The PDK used here is ASAP7 with modified .lib files: the timing, capacitance and power values were changed, while the .lef, .gds and wire RC files are unchanged. All results below are for the modified .lib, and differ from what the original PDK gives.

<file path="src/rtl/countdown_timer.sv">
// BCD MM:SS countdown timer. Counts down from a loaded value of at most 59:59.
// A one-cycle done pulse and a held alarm mark the step to 00:00.
// The alarm clears itself after ALARM_CYCLES clocks, or earlier on stop or load.
module countdown_timer #(
  parameter int ALARM_CYCLES = 8
) (
  input  logic       clk,
  input  logic       reset,
  input  logic       tick,
  input  logic       load,
  input  logic       start_resume,
  input  logic       stop,
  input  logic [3:0] load_min_tens,
  input  logic [3:0] load_min_ones,
  input  logic [3:0] load_sec_tens,
  input  logic [3:0] load_sec_ones,
  output logic [3:0] min_tens,
  output logic [3:0] min_ones,
  output logic [3:0] sec_tens,
  output logic [3:0] sec_ones,
  output logic       running,
  output logic       done,
  output logic       alarm
);

  typedef enum logic [1:0] {IDLE, RUN, PAUSE, ALARM} state_t;

  localparam logic [7:0] ALARM_INIT = 8'(ALARM_CYCLES);

  state_t     state_q, state_d;
  logic [3:0] min_tens_q, min_tens_d;
  logic [3:0] min_ones_q, min_ones_d;
  logic [3:0] sec_tens_q, sec_tens_d;
  logic [3:0] sec_ones_q, sec_ones_d;
  logic [7:0] acnt_q, acnt_d;
  logic       running_q, running_d;
  logic       done_q, done_d;
  logic       alarm_q, alarm_d;

  // decremented digit values and their borrows
  logic [3:0] dec_mt, dec_mo, dec_st, dec_so;
  logic       b_so, b_st, b_mo;
  logic       cnt_zero, dec_zero, expire;

  function automatic logic [3:0] clamp_tens(input logic [3:0] v);
    return (v > 4'd5) ? 4'd5 : v;
  endfunction

  function automatic logic [3:0] clamp_ones(input logic [3:0] v);
    return (v > 4'd9) ? 4'd9 : v;
  endfunction

  // Borrow chain: each digit moves only when every digit below it wraps.
  always_comb begin
    b_so   = (sec_ones_q == 4'd0);
    dec_so = b_so ? 4'd9 : sec_ones_q - 4'd1;
    b_st   = b_so && (sec_tens_q == 4'd0);
    dec_st = b_so ? ((sec_tens_q == 4'd0) ? 4'd5 : sec_tens_q - 4'd1) : sec_tens_q;
    b_mo   = b_st && (min_ones_q == 4'd0);
    dec_mo = b_st ? ((min_ones_q == 4'd0) ? 4'd9 : min_ones_q - 4'd1) : min_ones_q;
    dec_mt = (b_mo && (min_tens_q != 4'd0)) ? min_tens_q - 4'd1 : min_tens_q;
    cnt_zero = ({min_tens_q, min_ones_q, sec_tens_q, sec_ones_q} == 16'h0000);
    dec_zero = ({dec_mt, dec_mo, dec_st, dec_so} == 16'h0000);
  end

  // State and datapath registers; reset wins over everything.
  always_ff @(posedge clk) begin
    if (reset) begin
      state_q    <= IDLE;
      min_tens_q <= 4'd0;
      min_ones_q <= 4'd0;
      sec_tens_q <= 4'd0;
      sec_ones_q <= 4'd0;
      acnt_q     <= 8'd0;
      running_q  <= 1'b0;
      done_q     <= 1'b0;
      alarm_q    <= 1'b0;
    end else begin
      state_q    <= state_d;
      min_tens_q <= min_tens_d;
      min_ones_q <= min_ones_d;
      sec_tens_q <= sec_tens_d;
      sec_ones_q <= sec_ones_d;
      acnt_q     <= acnt_d;
      running_q  <= running_d;
      done_q     <= done_d;
      alarm_q    <= alarm_d;
    end
  end

  // Next state, digits and alarm counter. Priority is load > stop > start_resume > tick.
  always_comb begin
    state_d    = state_q;
    min_tens_d = min_tens_q;
    min_ones_d = min_ones_q;
    sec_tens_d = sec_tens_q;
    sec_ones_d = sec_ones_q;
    acnt_d     = acnt_q;
    expire     = 1'b0;
    if (load && (state_q != RUN)) begin
      min_tens_d = clamp_tens(load_min_tens);
      min_ones_d = clamp_ones(load_min_ones);
      sec_tens_d = clamp_tens(load_sec_tens);
      sec_ones_d = clamp_ones(load_sec_ones);
      state_d    = IDLE;
      acnt_d     = 8'd0;
    end else begin
      case (state_q)
        IDLE, PAUSE: begin
          if (!stop && start_resume && !cnt_zero) state_d = RUN;
        end
        RUN: begin
          if (stop) begin
            state_d = PAUSE;
          end else if (tick && !cnt_zero) begin
            min_tens_d = dec_mt;
            min_ones_d = dec_mo;
            sec_tens_d = dec_st;
            sec_ones_d = dec_so;
            if (dec_zero) begin
              state_d = ALARM;
              acnt_d  = ALARM_INIT;
              expire  = 1'b1;
            end
          end
        end
        ALARM: begin
          if (stop || acnt_q <= 8'd1) begin
            state_d = IDLE;
            acnt_d  = 8'd0;
          end else begin
            acnt_d = acnt_q - 8'd1;
          end
        end
        default: state_d = IDLE;
      endcase
    end
  end

  // Registered outputs, computed from the state being entered.
  always_comb begin
    running_d = (state_d == RUN);
    alarm_d   = (state_d == ALARM);
    done_d    = expire;
  end

  assign min_tens = min_tens_q;
  assign min_ones = min_ones_q;
  assign sec_tens = sec_tens_q;
  assign sec_ones = sec_ones_q;
  assign running  = running_q;
  assign done     = done_q;
  assign alarm    = alarm_q;

endmodule
</file>
<file path="config.mk">
export PLATFORM = asap7
export DESIGN_NAME = countdown_timer
export DESIGN_NICKNAME = d
export VERILOG_FILES = /design/src/rtl/countdown_timer.sv
export SDC_FILE = /design/constraint.sdc
export NUM_CORES = 1
export LEC_CHECK = 0
export BC_NLDM_LIB_FILES = /design/modified/asap7sc7p5t_AO_RVT_FF_nldm_211120.lib /design/modified/asap7sc7p5t_INVBUF_RVT_FF_nldm_220122.lib /design/modified/asap7sc7p5t_OA_RVT_FF_nldm_211120.lib /design/modified/asap7sc7p5t_SIMPLE_RVT_FF_nldm_211120.lib /design/modified/asap7sc7p5t_SEQ_RVT_FF_nldm_220123.lib
export CORE_MARGIN = 1.2
export CORE_UTILIZATION = 55
export CORNER = BC
export CTS_CLUSTER_DIAMETER = 25
export DETAILED_ROUTE_END_ITERATION = 8
export DONT_BUFFER_PORTS = 1
export PLACE_DENSITY = 0.69
export SYNTH_ARGS = -nofsm -noshare
export SYNTH_HDL_FRONTEND = slang
export SYNTH_SLANG_ARGS = --single-unit
</file>
<file path="constraint.sdc">
# times in ps, capacitances in fF
create_clock -name clk -period 405 [get_ports clk]
set_input_delay 20.25 -clock clk [delete_from_list [all_inputs] [get_ports clk]]
set_output_delay 20.25 -clock clk [all_outputs]
set_load 5 [all_outputs]
</file>
<file path="asap7_excerpts/config.mk">
# Some lines of asap7/config.mk
# A value set with ?= is a default, which the design's own settings replace.
export DONT_USE_CELLS          = *x1p*_ASAP7* *xp*_ASAP7*
export DONT_USE_CELLS          += SDF* ICG*
export IO_PLACER_H             ?= M4
export IO_PLACER_V             ?= M5
export PLACE_DENSITY ?= 0.60
export MIN_ROUTING_LAYER       ?= M2
export MIN_CLK_ROUTING_LAYER   ?= M4
export MAX_ROUTING_LAYER       ?= M7
</file>
<file path="asap7_excerpts/tech.lef">
# Some lines of asap7/lef/asap7_tech_1x_201209.lef
LAYER M2
  TYPE ROUTING ;
  DIRECTION HORIZONTAL ;
  WIDTH 0.018 ;
  PITCH 0.045 0.036 ;
END M2
LAYER M3
  TYPE ROUTING ;
  DIRECTION VERTICAL ;
  PITCH 0.036 ;
  WIDTH 0.018 ;
END M3
LAYER M4
  TYPE ROUTING ;
  DIRECTION HORIZONTAL ;
  PITCH 0.048 ;
  WIDTH 0.024 ;
END M4
LAYER M5
  TYPE ROUTING ;
  DIRECTION VERTICAL ;
  PITCH 0.048 ;
  WIDTH 0.024 ;
END M5
LAYER M6
  TYPE ROUTING ;
  DIRECTION HORIZONTAL ;
  PITCH 0.064 ;
  WIDTH 0.032 ;
END M6
LAYER M7
  TYPE ROUTING ;
  DIRECTION VERTICAL ;
  PITCH 0.064 ;
  WIDTH 0.032 ;
  TYPE ROUTING ;
  DIRECTION VERTICAL ;
END M7
# Some lines of asap7/lef/asap7sc7p5t_28_R_1x_220121a.lef
SITE asap7sc7p5t
  CLASS CORE ;
  SIZE 0.054 BY 0.270 ;
END asap7sc7p5t
</file>
<file path="asap7_excerpts/setRC.tcl">
# Some lines of asap7/setRC.tcl
# kohm/um and fF/um, for estimates until the routed wires are extracted.
set_layer_rc -layer M2 -resistance 4.62311E-02 -capacitance 1.84542E-01
set_layer_rc -layer M3 -resistance 3.63251E-02 -capacitance 1.53955E-01
set_layer_rc -layer M4 -resistance 2.03083E-02 -capacitance 1.89434E-01
set_layer_rc -layer M5 -resistance 1.93005E-02 -capacitance 1.71593E-01
set_layer_rc -layer M6 -resistance 1.18619E-02 -capacitance 1.76146E-01
set_layer_rc -layer M7 -resistance 1.25311E-02 -capacitance 1.47030E-01
set_wire_rc -signal -resistance 3.23151E-02 -capacitance 1.73323E-01
set_wire_rc -clock -resistance 5.13971E-02 -capacitance 1.44549E-01
</file>
<file path="asap7_excerpts/modified/cells.lib">
/* modified .lib: these are not the original PDK's values */
/* Excerpt of the modified library that the flow read. It holds, for a selection of cell families,
   the type with the most instances after synthesis (run 1). It also covers part of the worst setup
   path after layout (run 1). Delay tables are given for some arcs of that path, cut to the rows and
   columns near its slews and loads. Of an arc's conditions, only those that set its delay on the
   path are kept. Further tables are examples, with their first few index points only. All files
   have the units and conditions of the first. Other cells, attributes and tables are omitted. */
/* /design/modified/asap7sc7p5t_AO_RVT_FF_nldm_211120.lib (modified) */
library (asap7sc7p5t_AO_RVT_FF_nldm_211120) {
  delay_model : table_lookup;
  capacitive_load_unit (1,ff);
  leakage_power_unit : "1pW";
  time_unit : "1ps";
  voltage_unit : "1V";
  nom_voltage : 0.77;
  lu_table_template (delay_template_7x7_x1) {
    variable_1 : input_net_transition;
    variable_2 : total_output_net_capacitance;
  }
  cell (AO21x1_ASAP7_75t_R) {
    area : 0.08748;
    leakage_power () {
      value : 117.282;
    }
    pin (Y) {
      direction : output;
      function : "(A1 * A2) + (B)";
      max_capacitance : 46.08;
    }
    pin (A1) {
      direction : input;
      capacitance : 0.489806;
    }
    pin (A2) {
      direction : input;
      capacitance : 0.500997;
    }
    pin (B) {
      direction : input;
      capacitance : 0.501226;
    }
  }
  cell (AOI211x1_ASAP7_75t_R) {
    area : 0.17496;
    pin (Y) {
      direction : output;
      function : "(!A1 * !B * !C) + (!A2 * !B * !C)";
      max_capacitance : 46.08;
      timing () {
        related_pin : "A2";
        timing_sense : negative_unate;
        timing_type : combinational;
        cell_rise (delay_template_7x7_x1) {
          index_1 ("10, 20");
          index_2 ("0.72, 1.44");
          values ( \
            "8.00045, 10.198", \
            "9.02494, 11.4413" \
          );
        }
      }
    }
    pin (A1) {
      direction : input;
      capacitance : 0.723458;
    }
    pin (A2) {
      direction : input;
      capacitance : 0.78763;
    }
    pin (B) {
      direction : input;
      capacitance : 0.770308;
    }
    pin (C) {
      direction : input;
      capacitance : 0.837147;
    }
  }
}
/* /design/modified/asap7sc7p5t_INVBUF_RVT_FF_nldm_220122.lib (modified) */
library (asap7sc7p5t_INVBUF_RVT_FF_nldm_211120) {
  lu_table_template (delay_template_7x7_x1) {
    variable_1 : input_net_transition;
    variable_2 : total_output_net_capacitance;
  }
  power_lut_template (power_template_7x7_x1) {
    variable_1 : input_transition_time;
    variable_2 : total_output_net_capacitance;
  }
  cell (BUFx2_ASAP7_75t_R) {
    area : 0.0729;
    leakage_power () {
      value : 91.3275;
    }
    pin (Y) {
      direction : output;
      function : "A";
      max_capacitance : 92.16;
      timing () {
        related_pin : "A";
        timing_sense : positive_unate;
        timing_type : combinational;
        cell_rise (delay_template_7x7_x1) {
          index_1 ("5, 10, 20");
          index_2 ("1.44, 2.88");
          values ( \
            "18.0945, 21.3556", \
            "20.2687, 23.5215", \
            "24.1219, 27.3543" \
          );
        }
      }
    }
    pin (A) {
      direction : input;
      capacitance : 0.455863;
    }
  }
  cell (INVx1_ASAP7_75t_R) {
    area : 0.04374;
    leakage_power () {
      value : 48.272;
    }
    pin (Y) {
      direction : output;
      function : "!A";
      max_capacitance : 46.08;
      timing () {
        related_pin : "A";
        timing_sense : negative_unate;
        timing_type : combinational;
        cell_rise (delay_template_7x7_x1) {
          index_1 ("5, 10");
          index_2 ("0.72, 1.44, 2.88");
          values ( \
            "4.83918, 6.67921, 10.2823", \
            "6.21629, 8.24607, 11.8329" \
          );
        }
      }
      internal_power () {
        related_pin : "A";
        rise_power (power_template_7x7_x1) {
          index_1 ("5, 10, 20");
          index_2 ("0.72, 1.44");
          values ( \
            "0.187337, 0.19294", \
            "0.180373, 0.183745", \
            "0.182806, 0.184123" \
          );
        }
      }
    }
    pin (A) {
      direction : input;
      capacitance : 0.629019;
    }
  }
}
/* /design/modified/asap7sc7p5t_OA_RVT_FF_nldm_211120.lib (modified) */
library (asap7sc7p5t_OA_RVT_FF_nldm_211120) {
  lu_table_template (delay_template_7x7_x1) {
    variable_1 : input_net_transition;
    variable_2 : total_output_net_capacitance;
  }
  power_lut_template (power_template_7x7_x1) {
    variable_1 : input_transition_time;
    variable_2 : total_output_net_capacitance;
  }
  cell (OA21x2_ASAP7_75t_R) {
    area : 0.10206;
    leakage_power () {
      value : 139.704;
    }
    pin (Y) {
      direction : output;
      function : "(A1 * B) + (A2 * B)";
      max_capacitance : 92.16;
      timing () {
        related_pin : "A2";
        timing_sense : positive_unate;
        timing_type : combinational;
        cell_fall (delay_template_7x7_x1) {
          index_1 ("20, 40");
          index_2 ("1.44, 2.88, 5.76, 11.52");
          values ( \
            "24.6938, 27.531, 32.2992, 40.6731", \
            "30.1348, 33.0902, 37.9738, 46.4807" \
          );
        }
      }
      internal_power () {
        related_pin : "B";
        when : "(!A1 * A2)";
        rise_power (power_template_7x7_x1) {
          index_1 ("5, 10, 20");
          index_2 ("1.44, 2.88, 5.76");
          values ( \
            "0.17688, 0.185066, 0.194187", \
            "0.172074, 0.179716, 0.189322", \
            "0.168199, 0.173668, 0.177037" \
          );
        }
      }
    }
    pin (A1) {
      direction : input;
      capacitance : 0.51942;
    }
    pin (A2) {
      direction : input;
      capacitance : 0.544732;
    }
    pin (B) {
      direction : input;
      capacitance : 0.53451;
    }
  }
}
/* /design/modified/asap7sc7p5t_SIMPLE_RVT_FF_nldm_211120.lib (modified) */
library (asap7sc7p5t_SIMPLE_RVT_FF_nldm_250407) {
  lu_table_template (delay_template_7x7) {
    variable_1 : input_net_transition;
    variable_2 : total_output_net_capacitance;
  }
  cell (AND3x1_ASAP7_75t_R) {
    area : 0.08748;
    cell_leakage_power : 51.5858;
    leakage_power () {
      value : 51.5858;
    }
    pin (Y) {
      direction : output;
      function : "(A * B * C)";
      max_capacitance : 46.08;
    }
    pin (A) {
      direction : input;
      capacitance : 0.672922;
    }
    pin (B) {
      direction : input;
      capacitance : 0.63082;
    }
    pin (C) {
      direction : input;
      capacitance : 0.66478;
    }
  }
  cell (AND4x1_ASAP7_75t_R) {
    area : 0.10206;
    pin (Y) {
      direction : output;
      function : "(A * B * C * D)";
      max_capacitance : 46.08;
      timing () {
        related_pin : "A";
        timing_sense : positive_unate;
        timing_type : combinational;
        cell_rise (delay_template_7x7) {
          index_1 ("40, 80, 160");
          index_2 ("2.88, 5.76, 11.52, 23.04");
          values ( \
            "30.3149, 37.8377, 51.5681, 78.2816", \
            "35.072, 42.5857, 56.6288, 83.4479", \
            "42.2752, 49.7101, 63.5409, 90.523" \
          );
        }
      }
    }
    pin (A) {
      direction : input;
      capacitance : 0.677318;
    }
    pin (B) {
      direction : input;
      capacitance : 0.632275;
    }
    pin (C) {
      direction : input;
      capacitance : 0.630474;
    }
    pin (D) {
      direction : input;
      capacitance : 0.648958;
    }
  }
  cell (NAND2x1_ASAP7_75t_R) {
    area : 0.08748;
    cell_leakage_power : 51.8462;
    leakage_power () {
      value : 51.8462;
    }
    pin (Y) {
      direction : output;
      function : "(!A) + (!B)";
      max_capacitance : 46.08;
      timing () {
        related_pin : "A";
        timing_sense : negative_unate;
        timing_type : combinational;
        cell_rise (delay_template_7x7) {
          index_1 ("5, 10");
          index_2 ("0.72, 1.44, 2.88");
          values ( \
            "6.51415, 8.19605, 11.4654", \
            "7.89094, 9.58289, 12.8745" \
          );
        }
      }
    }
    pin (A) {
      direction : input;
      capacitance : 0.938713;
    }
    pin (B) {
      direction : input;
      capacitance : 0.940078;
    }
  }
  cell (NOR2x1_ASAP7_75t_R) {
    area : 0.08748;
    cell_leakage_power : 50.9189;
    leakage_power () {
      value : 50.9189;
    }
    pin (Y) {
      direction : output;
      function : "(!A * !B)";
      max_capacitance : 46.08;
      timing () {
        related_pin : "A";
        timing_sense : negative_unate;
        timing_type : combinational;
        cell_rise (delay_template_7x7) {
          index_1 ("5, 10, 20");
          index_2 ("0.72, 1.44");
          values ( \
            "7.75681, 9.91643", \
            "9.1501, 11.3786", \
            "10.9451, 13.6021" \
          );
        }
      }
    }
    pin (A) {
      direction : input;
      capacitance : 0.936918;
    }
    pin (B) {
      direction : input;
      capacitance : 0.949603;
    }
  }
  cell (OR3x1_ASAP7_75t_R) {
    area : 0.08748;
    cell_leakage_power : 94.6487;
    leakage_power () {
      value : 94.6487;
    }
    pin (Y) {
      direction : output;
      function : "(A) + (B) + (C)";
      max_capacitance : 46.08;
      timing () {
        related_pin : "A";
        timing_sense : positive_unate;
        timing_type : combinational;
        cell_fall (delay_template_7x7) {
          index_1 ("10, 20");
          index_2 ("1.44, 2.88, 5.76");
          values ( \
            "27.8853, 33.3376, 42.7972", \
            "31.5286, 36.9811, 46.4447" \
          );
        }
      }
    }
    pin (A) {
      direction : input;
      capacitance : 0.738675;
    }
    pin (B) {
      direction : input;
      capacitance : 0.692901;
    }
    pin (C) {
      direction : input;
      capacitance : 0.730283;
    }
  }
  cell (XNOR2x2_ASAP7_75t_R) {
    area : 0.16038;
    cell_leakage_power : 138.929;
    leakage_power () {
      value : 138.929;
    }
    pin (Y) {
      direction : output;
      function : "(A * B) + (!A * !B)";
      max_capacitance : 92.16;
      timing () {
        related_pin : "B";
        timing_sense : negative_unate;
        timing_type : combinational;
        when : "!A";
        cell_fall (delay_template_7x7) {
          index_1 ("20, 40");
          index_2 ("1.44, 2.88");
          values ( \
            "35.4181, 38.7345", \
            "38.801, 42.0869" \
          );
        }
      }
    }
    pin (A) {
      direction : input;
      capacitance : 1.19046;
    }
    pin (B) {
      direction : input;
      capacitance : 1.11577;
    }
  }
}
/* /design/modified/asap7sc7p5t_SEQ_RVT_FF_nldm_220123.lib (modified) */
library (asap7sc7p5t_SEQ_RVT_FF_nldm_220123) {
  lu_table_template (delay_template_7x7) {
    variable_1 : input_net_transition;
    variable_2 : total_output_net_capacitance;
  }
  power_lut_template (passive_power_template_7x1) {
    variable_1 : input_transition_time;
  }
  cell (DFFHQNx1_ASAP7_75t_R) {
    area : 0.2916;
    leakage_power () {
      value : 232.075;
    }
    pin (QN) {
      direction : output;
      function : "IQN";
      max_capacitance : 46.08;
      timing () {
        related_pin : "CLK";
        timing_sense : non_unate;
        timing_type : rising_edge;
        cell_rise (delay_template_7x7) {
          index_1 ("10, 20, 40");
          index_2 ("2.88, 5.76, 11.52");
          values ( \
            "45.8351, 55.3377, 71.9479", \
            "48.5375, 58.0204, 74.6156", \
            "52.3959, 61.8776, 78.4727" \
          );
        }
      }
    }
    pin (CLK) {
      direction : input;
      capacitance : 0.438488;
      internal_power () {
        when : "(!D * !QN)";
        fall_power (passive_power_template_7x1) {
          index_1 ("5, 10, 20");
          values ( \
            "0.832129, 0.825412, 0.819434" \
          );
        }
      }
    }
    pin (D) {
      direction : input;
      capacitance : 0.521934;
    }
    ff (IQN,IQNN) {
      clocked_on : "CLK";
      next_state : "!D";
    }
  }
}
</file>
The following results are with the modified .lib, not the original.
After elaboration in Yosys (flattened, before gate mapping)
Index checks and enable logic that the tools add are counted.

cells by class
  $add $sub $neg = 5
  $mul = 0
  div/mod/pow operators = 0
  order comparisons = 5
  equal/unequal tests = 10
  shifts and indexed selects = 0
  muxes and demuxes = 39
  bitwise logic cells = 2
  reductions and logical operators = 25

operators by type and width
  operator                                                       count
  two-way mux 4 bit                                              26
  logical NOT 16 bit                                             2
  two-way mux 8 bit                                              4
  case mux 8 bit (2 select lines)                                1
  subtractor 4 x 1 -> 4 bit, second input constant               4
  logical NOT 4 bit                                              3
  two-way mux 2 bit                                              6
  greater-than comparator 4 x 3 -> 1 bit, second input constant  2
  greater-than comparator 4 bit, second input constant           2
  <= comparator 8 x 1 -> 1 bit, second input constant            1
  subtractor 8 x 1 -> 8 bit, second input constant               1
  logical AND 1 bit                                              7
  == test 2 bit, second input constant                           3
  != test 2 bit, second input constant                           3
  case mux 2 bit (3 select lines)                                1
  nonzero test 2 bit                                             3
  OR reduction 5 bit                                             1
  == test 2 x 1 -> 1 bit, second input constant                  2
  != test 2 x 1 -> 1 bit, second input constant                  2
  AND reduction 4 bit                                            1
  nonzero test 4 bit                                             1
  OR reduction 2 bit                                             2
  AND reduction 3 bit                                            1
  logical NOT 1 bit                                              2
  4 further kinds                                                5

word-level totals
  flip-flop bits (word level) = 29
  bits in latches = 0
  bits in writable memories = 0
  ROM bits = 0
  input port bits = 22
  output and inout bits = 19
  memories kept = 0

Logic depth before layout (Yosys ltp)
Gate-level depths: netlist (run 1).

  depth after elaboration = 12
  gate-level depth with buffers = 9

Least setup slack after synthesis (run 1)
OpenSTA, ideal clock, no wires.

  kind = register to register
  from = reg sec_ones_q[2], in the netlist sec_ones[2]
  to = reg acnt_q[2]
  library setup time = 6.6 ps
  arrival = 259.6 ps
  required time = 398.4 ps
  path slack = 138.8 ps
  stages on the path, launching flop included = 10
  buffers on the path = 3
  clock period less this slack = 266.2 ps
  cells stage by stage = DFFHQNx1 > BUFx6f > AND4x1 > BUFx6f > AND3x1 > XNOR2x2 > OR3x1 > OA21x2 > OA211x2 > BUFx6f

between the ends
  longest elaborated chain between the ends = 8

ends and longest elaborated chain
  element                                                                            RTL line  text
  from (decl)                                                                        34        logic [3:0] sec_ones_q, sec_ones_d;
  from (signal assigned)                                                             83        sec_ones_q <= sec_ones_d;
  parallel branches: the longest is 7 deep, another holds subtractor 4 x 1 -> 4 bit  -
  AND reduction 4 bit (no line) *                                                    -
  to (signal assigned)                                                               84        acnt_q <= acnt_d;
  to (decl)                                                                          35        logic [7:0] acnt_q, acnt_d;

Every way passes the cells marked *.
A chain may end at the register's enable or synchronous reset.

Worst setup path after layout (run 1)
  from = reg sec_ones_q[2], in the netlist sec_ones[2]
  to = reg acnt_q[3]

Same word-level chain as after synthesis.

The excerpt's cells in the synthesized netlist (run 1)
instances and area
  library cell                   count  area of all instances (µm²)
  INVx1                          35     1.531
  DFFHQNx1                       29     8.456
  OA21x2                         25     2.552
  BUFx2                          19     1.385
  AND3x1                         14     1.225
  OR3x1                          13     1.137
  AND4x1                         12     1.225
  AO21x1                         12     1.050
  NAND2x1                        11     0.962
  NOR2x1                         11     0.962
  XNOR2x2                        7      1.123
  AOI211x1                       4      0.700
  types not in the excerpt (17)  72     8.456
  total                          264    30.764

Slew, load and delay along the final worst setup path (run 1)
With extracted wires. A load is pins plus wire; the timer also models wire resistance, so a delay can differ from the table's value at that load.

launch
  kind = register to register
  clock arrival at the launching flip-flop = 48.7 ps

arcs
  library cell  arc      edge in and out  wire delay to the input (ps)  input slew (ps)  output load (fF)  cell delay (ps)
  DFFHQNx1      CLK->QN  rise->rise       0.0                           25.3             5.12              56.8
  AND4x1        A->Y     rise->rise       0.3                           41.2             8.67              44.3
  AND3x1        A->Y     rise->rise       1.3                           52.4             3.68              29.9
  XNOR2x2       B->Y     rise->fall       0.3                           24.2             1.65              36.6
  OR3x1         A->Y     fall->fall       0.2                           12.7             2.27              31.9
  OA21x2        A2->Y    fall->fall       0.2                           21.4             4.00              29.5
  AOI211x1      A2->Y    fall->rise       0.4                           18.0             0.58              8.4
  BUFx2         A->Y     rise->rise       0.0                           12.2             0.61              19.2

end of the path
  arrival = 308.0 ps
  required time = 447.0 ps
  path slack = 139.0 ps

The following results are with the modified .lib, not the original.
==> run metrics, run 1 <==
Layout Nets=around 300; TritonCTS clock tree=built; vias in the first global route=2230; die height=9.88 µm; DRT Pass-1 Iters=2; FP Rows=27; R2R Setup Slk=139 ps; number of gates resized after cts=0; post-route setup TNS=0 ps; Placer Congestion=0.549; Total Routing Usage GR=under 10%; share of cells above drive strength 1=37.5%; via/cell ratio=7.23; Sinks on Clock Net=29; number of port buffers=0; status=finished clean; Setup WS pre-CTS=142 ps; Final Worst Setup Slack=between 100 and 150 ps; WL/cell=1.91 µm; first-pass GRT wire length=slightly above 1 mm; antenna cells=0; Comb pwr share=26.6%; hpwl dp=466 µm; RSZ-0062 raised after global routing=false; critical path data required time=447 ps; CP Cell Sequence=AND4x1 > AND3x1 > XNOR2x2 > OR3x1 > OA21x2 > AOI211x1 > BUFx2; post-CTS setup buffers=0; kind of end point of the critical path=flip-flop; Initial Util=between 50% and 60%; Yosys cell types=29; Via Count=2415; Clock Skew=2.88 ps; Fmax=3760 MHz; Final ANT Viol Nets=0; Ys Warns=1; Layout area overhead=7.82%; Synth Area per Inst=0.117 µm²; final hold vios=0; dominant cell type by area after synthesis=DFFHQNx1; sequential share of the synthesized area=27.5%; Mapped Nets=about 290; largest net degree at the start of global routing=17; Final setup viols=0; Clk pwr share=23.6%; Clock Latency Late Sink=49 ps; part of the power in registers=49.8%; Slew HR=76.3%; top_reg_cell synth=DFFHQNx1; worst endpoint data arrival time=308 ps; Area contributors post-synth=DFFHQNx1 27%, OA21x2 8.3%, INVx1 5.0%, OA211x2 4.5%, BUFx2 4.5%; CORE AREA=53.9 µm²; CP Max Fanout=10; total power=around 0.27 mW; Mapped Area=about 31 µm²; Overflow after GRT=0; first-iteration detailed-routing DRC count=44; H-tree depth=2; die area=97.6 µm²; Static Leak=24.8 nW; Ports=41; Final period util=between 60 and 70%; Power Dens Cells=8220 mW/mm²; switch share=28.9%; Clock Path Buffers=2; post-synth top area share=27.5%; asr flop ratio synth=0%; CTS clk-pin slew, worst paths=26 ps; count leader, synth=INVx1; max-slew violations=0; Crit path largest cell delay=between 50 and 60 ps; Seq cells post-synth=29; CTS Root Cell=BUFx2; Die X=approximately 10 µm; Critical Path Source Type=flip-flop; drt total wl=638 µm; kind of critical path=reg2reg; clock buffer count from CTS=5; Max Cap Violations=0; Residual DRC=0; Worst Reg2Reg Path Length in Cells=7; slew at the pin closest to its max-slew limit=75.9 ps; Min-Delay Path Class=in2reg; Slowest cell on crit path=DFFHQNx1; Max IR drop VDD=0.00165 V; NetSw=0.0789 mW; Synth top cells by count=35 x INVx1, 29 x DFFHQNx1, 25 x OA21x2, 19 x BUFx2, 14 x AND3x1; Gate Count Post-Synth=264; Final Critical Period=266 ps; hold path depth=5; Pint=0.194 mW
==> per-layer routing <==
| layer | wire (µm) | global-route usage, % | up-vias |
|---|---|---|---|
| M1 | - | - | 945 |
| M2 | 237 | 17.3 | 1283 |
| M3 | 309 | 16.4 | 161 |
| M4 | 66 | 2.75 | 26 |
| M5 | 24 | 2.52 | 0 |
| M6 | 0 | 0 | 0 |
| M7 | 0 | 0 | - |
==> timing repair <==
action	in CTS	in global routing
endpoints found under the setup margin	0	0
hold buffers	28	6
endpoints found under the hold margin	20	4
==> layout by cell type (no fill, tap or decap), drive strengths merged <==
cell / count
AO32: 1
OR4: 6
OA21: 25
OAI21: 5
OR2: 4
OA31: 1
AND5: 6
AND3: 14
OR5: 1
NOR2: 11
OA211: 12
OR3: 13
NAND2: 11
AND2: 13
INV: 35
AOI21: 10
XNOR2: 8
AND4: 13
DFFHQN: 29
NAND3: 3
BUF: 41
AO221: 2
AO21: 12
AOI211: 4
==> through the flow <==
stage | std cells | instance area (µm²) | util, % | hold WS (ps)
floorplan | 264 | 30.8 | - | 21.1
global placement | 293 | 30.1 | 55.9 | 14.6
detailed placement | 293 | 30.1 | 55.9 | 14.8
CTS | 328 | 32.7 | 60.7 | 0.682
global route | 334 | 33.2 | 61.5 | 1.30
finish | 334 | 33.2 | 61.5 | 3.82
==> sequential cells by signal (all words and copies together) (netlist names) <==
name / flops
min_ones: 4
running: 1
acnt_q: 8
min_tens: 4
sec_ones: 4
sec_tens: 4
done: 1
alarm: 1
state_q: 2
==> worst paths after layout <==
kind                            start                       end
max          sec_ones[2]$_SDFFE_PP0P_    acnt_q[3]$_SDFFE_PP0P_
min                  load_min_ones[3]  min_ones[2]$_SDFFE_PP0P_
max reg2reg  sec_ones[2]$_SDFFE_PP0P_    acnt_q[3]$_SDFFE_PP0P_
min reg2reg    acnt_q[5]$_SDFFE_PP0P_    acnt_q[5]$_SDFFE_PP0P_
==> worst max-delay path, delay by kind of cell, from the launching register on <==
| kind | cells | cell delay [ps] |
|---|---|---|
| AND/OR/NAND/NOR | 3 | 106 |
| XOR/XNOR | 1 | 37 |
| flip-flops | 1 | 57 |
| AO/OA/AOI/OAI | 2 | 38 |
| buffers and inverters | 1 | 19 |
==> cell type report <==
cell class              count  area [µm²]
clock buffers               7       0.554
fillers                   303        20.8
inverters                  35        1.53
multi-input cells         175        18.6
flip-flops and latches     29        8.46
well taps                  54        1.57
repair buffers             34        2.48
==> logic make-up after synthesis <==
group / Yosys count / share of synthesized area [%]
compound gates: 72 / 26.3
xor+xnor: 8 / 4.22
buf+inv: 60 / 12.1
flops: 29 / 27.5
simple gates: 95 / 29.9
==> power groups by stage <==
stage               registers (mW)  logic, mW  clock network, mW
detailed placement           0.140     0.0630                  0
global route                 0.136     0.0758             0.0673
global placement             0.140     0.0630                  0
finish                       0.136     0.0726             0.0643
CTS                          0.136     0.0710             0.0637
floorplan                    0.136     0.0694                  0
No activity file was read; power rests on OpenSTA's default activity.
==> run 2, diff against run 1 <==
clock period = 263 ps   (was 405 ps; I/O delays follow)
The following results are with the modified .lib, not the original.
==> run 2 against run 1 <==
Global-route usage up 0.15 points. Core utilization grew 4.1 points. Critical path depth unchanged. Power up 64%. Wire length is 3.6% higher. Sequential power is 51% higher. Flip-flop and latch count unchanged. Final cell count rose by 7.5%. Critical path type unchanged.
==> run metrics, run 2 (synthesis gave the netlist of run 1 again) <==
FP Rows=27; CTS clk-pin slew, worst paths=approximately 27 ps; Setup WS pre-CTS=17.4 ps; Final ANT Viol Nets=0; kind of critical path=reg2reg; WL M2=~260 µm; Post-CTS Hold Buffers=41; critical path data required time=roughly 310 ps; Via Count=~2.5k; die height=roughly 9.9 µm; TritonCTS clock tree=built; WL/cell=around 1.8 µm; worst hold margin=4.02 ps; H-tree depth=2; first-pass GRT wire length=1.05 mm; final hold vios=0; Final Worst Setup Slack=approximately 14 ps; Initial Util=57.0%; max-slew violations=0; worst endpoint data arrival time=292 ps; most frequent cells in the layout=46 x BUFx2, 35 x INVx1, 29 x DFFHQNx1, 25 x OA21x2, 17 x BUFx3; kind of end point of the critical path=flip-flop; Layout Nets=326; clock buffer count from CTS=5; Slew HR=approximately 76%; vias in the first global route=roughly 2.3k; Ports=41; CP Cell Sequence=AND5x1 > XNOR2x1 > OR5x1 > OR3x1 > OA21x2 > AOI211x1 > BUFx2; Final Critical Period=249 ps; antenna cells=0; Crit path largest cell delay=53 ps; largest net degree at the start of global routing=17; most flop-heavy register=acnt_q; R2R Setup Slk=14 ps; Fmax=4010 MHz; Sinks on Clock Net=29; CP Max Fanout=6; Max Cap Violations=0; max reg flops=8; delay-heaviest family, CP=simple AND/OR/NAND/NOR gates; first-iteration detailed-routing DRC count=52; Static Leak=between 20 and 30 nW; Overflow after GRT=0; WL M3=300 µm; Max IR drop VDD=0.00267 V; via/cell ratio=6.97; slew at the pin closest to its max-slew limit=~76 ps; CTS Root Cell=BUFx2; number of port buffers=0; post-CTS setup buffers=0; Detail Route M4 WL=68 µm; Clock Latency Late Sink=51 ps; Final period util=94.9%; Die X=9.88 µm; Power Dens Cells=12600 mW/mm²; drt total wl=661 µm; Layout area overhead=15.0%; Slowest cell on crit path=DFFHQNx1; Clock Path Buffers=2; hpwl dp=496 µm; DRT Pass-1 Iters=4; Clock Skew=3.57 ps; Total Routing Usage GR=~8.2%; Min-Delay Path Class=in2reg; Final setup viols=0; post-route setup TNS=0 ps; most common cell after layout, fill and taps aside=BUFx2; Critical Path Source Type=flip-flop; share of cells above drive strength 1=43.0%; RSZ-0062 raised after global routing=false; CORE AREA=53.9 µm²; crit path buf inv count=1; number of gates resized after cts=0; Residual DRC=0; die area=roughly 98 µm²; status=finished clean; Placer Congestion=0.558
-- run 2: cell count changes in the layout (fill, tap and decap cells not counted) --
| cell | delta |
|---|---|
| BUFx3 | +17 |
| BUFx2 | +6 |
| AND3x1 | -1 |
| AND3x4 | +1 |
| BUFx4f | +1 |
| INVx2 | +1 |
-- run 2: path summary, 6_finish.rpt --
kind	start	to	cells past startpoint
setup / recovery	sec_ones[3]$_SDFFE_PP0P_	acnt_q[3]$_SDFFE_PP0P_	7
setup reg to reg	sec_ones[3]$_SDFFE_PP0P_	acnt_q[3]$_SDFFE_PP0P_	7
hold / removal	reset	min_tens[1]$_SDFFE_PP0P_	3
hold reg to reg	acnt_q[5]$_SDFFE_PP0P_	acnt_q[5]$_SDFFE_PP0P_	2
-- run 2: through the flow --
step,cell area [µm²],std cells,util [%],power [mW]
6_report,35.4,359,65.6,0.447
5_1_grt,35.4,359,65.6,0.458
4_1_cts,35.4,359,65.6,0.447
3_5_place_dp,31.7,310,58.9,0.326
3_3_place_gp,31.7,310,58.9,0.326
2_1_floorplan,30.9,264,-,0.318
-- run 2: power by group --
part / internal (mW) / total (mW) / switching, mW
combinational: 0.0644 / 0.132 / 0.0681
sequential: 0.198 / 0.205 / 0.00686
clock: 0.0560 / 0.109 / 0.0533
-- run 2: cell type report --
cell class	count	area (µm²)
Multi-Input combinational cell	175	18.7
Clock inverter	1	0.0583
Timing Repair Buffer	58	4.48
Inverter	35	1.53
Clock buffer	7	0.598
Tap cell	54	1.57
Fill cell	319	18.5
Sequential cell	29	8.46
-- run 2: worst min-delay path, stage by stage --
cell,delay (ps)
BUFx2,14
BUFx2,28
NOR2x1,13
-- run 2: routing by layer --
metal	global-route usage, %	vias up	part of all wire (%)
M7	0	-	0
M6	0	0	0
M5	2.43	0	4.7
M4	2.75	33	10
M3	16.1	162	45
M2	18.6	1314	40
M1	-	993	-
==> run 3, diff against run 2 <==
PLACE_DENSITY = 0.78   (was 0.69)
RECOVER_POWER = 25   (was unset)
The following results are with the modified .lib, not the original.
==> run 3 against run 2 <==
Largest power group unchanged. Sequential power barely moved. Flip-flop and latch count unchanged. Largest cell class unchanged. Global-route usage up 0.098 points. Worst setup slack worse by 3.7 ps. Worst hold slack got worse by 0.13 ps. Final cell count decreased by 0.56%. Fmax shrank 1.4%. Non-clock buffer count shrank 1.
==> run metrics, run 3 (synthesis gave the netlist of run 1 again) <==
RSZ-0062 raised after global routing=false; FP Rows=27; Clock Latency Late Sink=about 49 ps; post-route setup TNS=0 ps; largest net degree at the start of global routing=17; WL M2=230 µm; die area=slightly below 100 µm²; kind of end point of the critical path=flip-flop; Post-Place Cells=309; critical path data required time=305 ps; die height=9.88 µm; Max Cap Violations=0; post-CTS setup buffers=0; Final Critical Period=253 ps; most common cell after layout, fill and taps aside=BUFx2; clock buffer count from CTS=5; first-pass GRT wire length=1.06 mm; Overflow after GRT=0; Total Routing Usage GR=a little over 8%; Layout area overhead=14.5%; worst r2r dst=acnt_q[3]$_SDFFE_PP0P_; Via Count=2477; Clock Skew=3.79 ps; CTS Root Cell=BUFx2; Final period util=96.3%; worst r2r src=sec_ones[1]$_SDFFE_PP0P_; Critical Path Sink=acnt_q[3]$_SDFFE_PP0P_; WL/cell=around 1.9 µm; CP Cell Sequence=AND5x1 > XNOR2x1 > OR5x1 > OR3x1 > OA21x2 > AOI211x1 > BUFx2; antenna cells=0; Min-Delay Path Class=in2reg; H-tree depth=2; most flop-heavy register=acnt_q; Die X=9.88 µm; Worst Reg2Reg Path Length in Cells=7; Placer Congestion=0.558; TritonCTS clock tree=built; number of port buffers=0; Layout Nets=325; first-iteration detailed-routing DRC count=44; status=finished clean; Clock Path Buffers=2; WL M3=332 µm; Crit path largest cell delay=approximately 53 ps; via/cell ratio=6.94; critical path startpoint=sec_ones[1]$_SDFFE_PP0P_; Final setup viols=0; share of cells above drive strength 1=between 40% and 50%; CP Max Fanout=6; CTS clk-pin slew, worst paths=around 26 ps; Detail Route M4 WL=78 µm; R2R Setup Slk=10 ps; most frequent cells in the layout=48 x BUFx2, 35 x INVx1, 29 x DFFHQNx1, 25 x OA21x2, 15 x BUFx3; worst endpoint data arrival time=~300 ps; hpwl dp=roughly 480 µm; crit path buf inv count=1; Sinks on Clock Net=29; Slowest cell on crit path=DFFHQNx1; max reg flops=8; Power Dens Cells=12300 mW/mm²; Residual DRC=0; Fmax=3950 MHz; max-slew violations=0; Slew HR=83.3%; Initial Util=between 50% and 60%; kind of critical path=reg2reg; Final Non-Filler Cells=approximately 360; Final ANT Viol Nets=0; final hold vios=0; Ports=41; delay-heaviest family, CP=simple AND/OR/NAND/NOR gates; final core utilization=65.3%; Max IR drop VDD=0.00258 V; Static Leak=roughly 27 nW; drt total wl=665 µm; slew at the pin closest to its max-slew limit=53.6 ps; DRT Pass-1 Iters=4; vias in the first global route=2349; Critical Path Source Type=flip-flop; WP depth=7; CORE AREA=~54 µm²
## run 3: per-layer routing
layer / vias up / GRT usage (%) / part of all wire, %
M3: 164 / 17.1 / 50
M7: - / 0 / 0
M1: 991 / - / -
M2: 1296 / 16.6 / 35
M4: 26 / 3.99 / 12
M5: 0 / 2.61 / 3.6
M6: 0 / 0 / 0
## run 3: where the power goes
group | switching [mW] | internal, mW
Sequential | 0.00729 | 0.198
Combinational | 0.0679 | 0.0631
Clock | 0.0484 | 0.0490
Total | 0.124 | 0.310
## run 3: what timing repair did
| item | 4_1_cts | 5_1_grt |
|---|---|---|
| resized for setup | 0 | 1 |
| endpoints found under the hold margin | 24 | 7 |
| hold buffers | 40 | 1 |
| setup endpoints to repair | 0 | 1 |
## run 3: worst min-delay path by stage
stage	from	to	slack (ps)	cells after the start
after floorplan	load_sec_ones[3]	sec_ones[3]$_SDFFE_PP0P_	14	2
after global placement	reset	min_ones[2]$_SDFFE_PP0P_	8	1
after detailed placement	reset	min_ones[2]$_SDFFE_PP0P_	8	1
after CTS	load_sec_tens[2]	sec_tens[1]$_SDFFE_PP0P_	2	4
after global routing	load_sec_tens[2]	sec_tens[1]$_SDFFE_PP0P_	0.6	4
final	load	acnt_q[0]$_SDFFE_PP0P_	4	4
## run 3: per-stage QoR
| stage | cell area (µm²) | setup slack (ps) | hold slack, ps | power (mW) |
|---|---|---|---|---|
| finish | 35.2 | 9.84 | 3.89 | 0.434 |
| global route | 35.2 | 1.86 | 0.593 | 0.446 |
| CTS | 35.1 | 5.54 | 1.51 | 0.432 |
| detailed placement | 31.7 | 14.4 | 7.75 | 0.325 |
| global placement | 31.7 | 18.3 | 7.74 | 0.324 |
| floorplan | 30.9 | 1.65 | 14.0 | 0.318 |
## run 3: tightest hold or removal path, cell delays in order
cell and delay [ps]:
BUFx2 18, AO21x1 17, NOR2x1 8, AO21x1 11
## run 3: final cells by class
class | instances | area (µm²)
fill | 283 | 18.7
inverter | 35 | 1.53
tap | 54 | 1.57
timing repair buffer | 57 | 4.37
sequential | 29 | 8.46
clock buffer | 7 | 0.554
multi-input combinational | 175 | 18.7
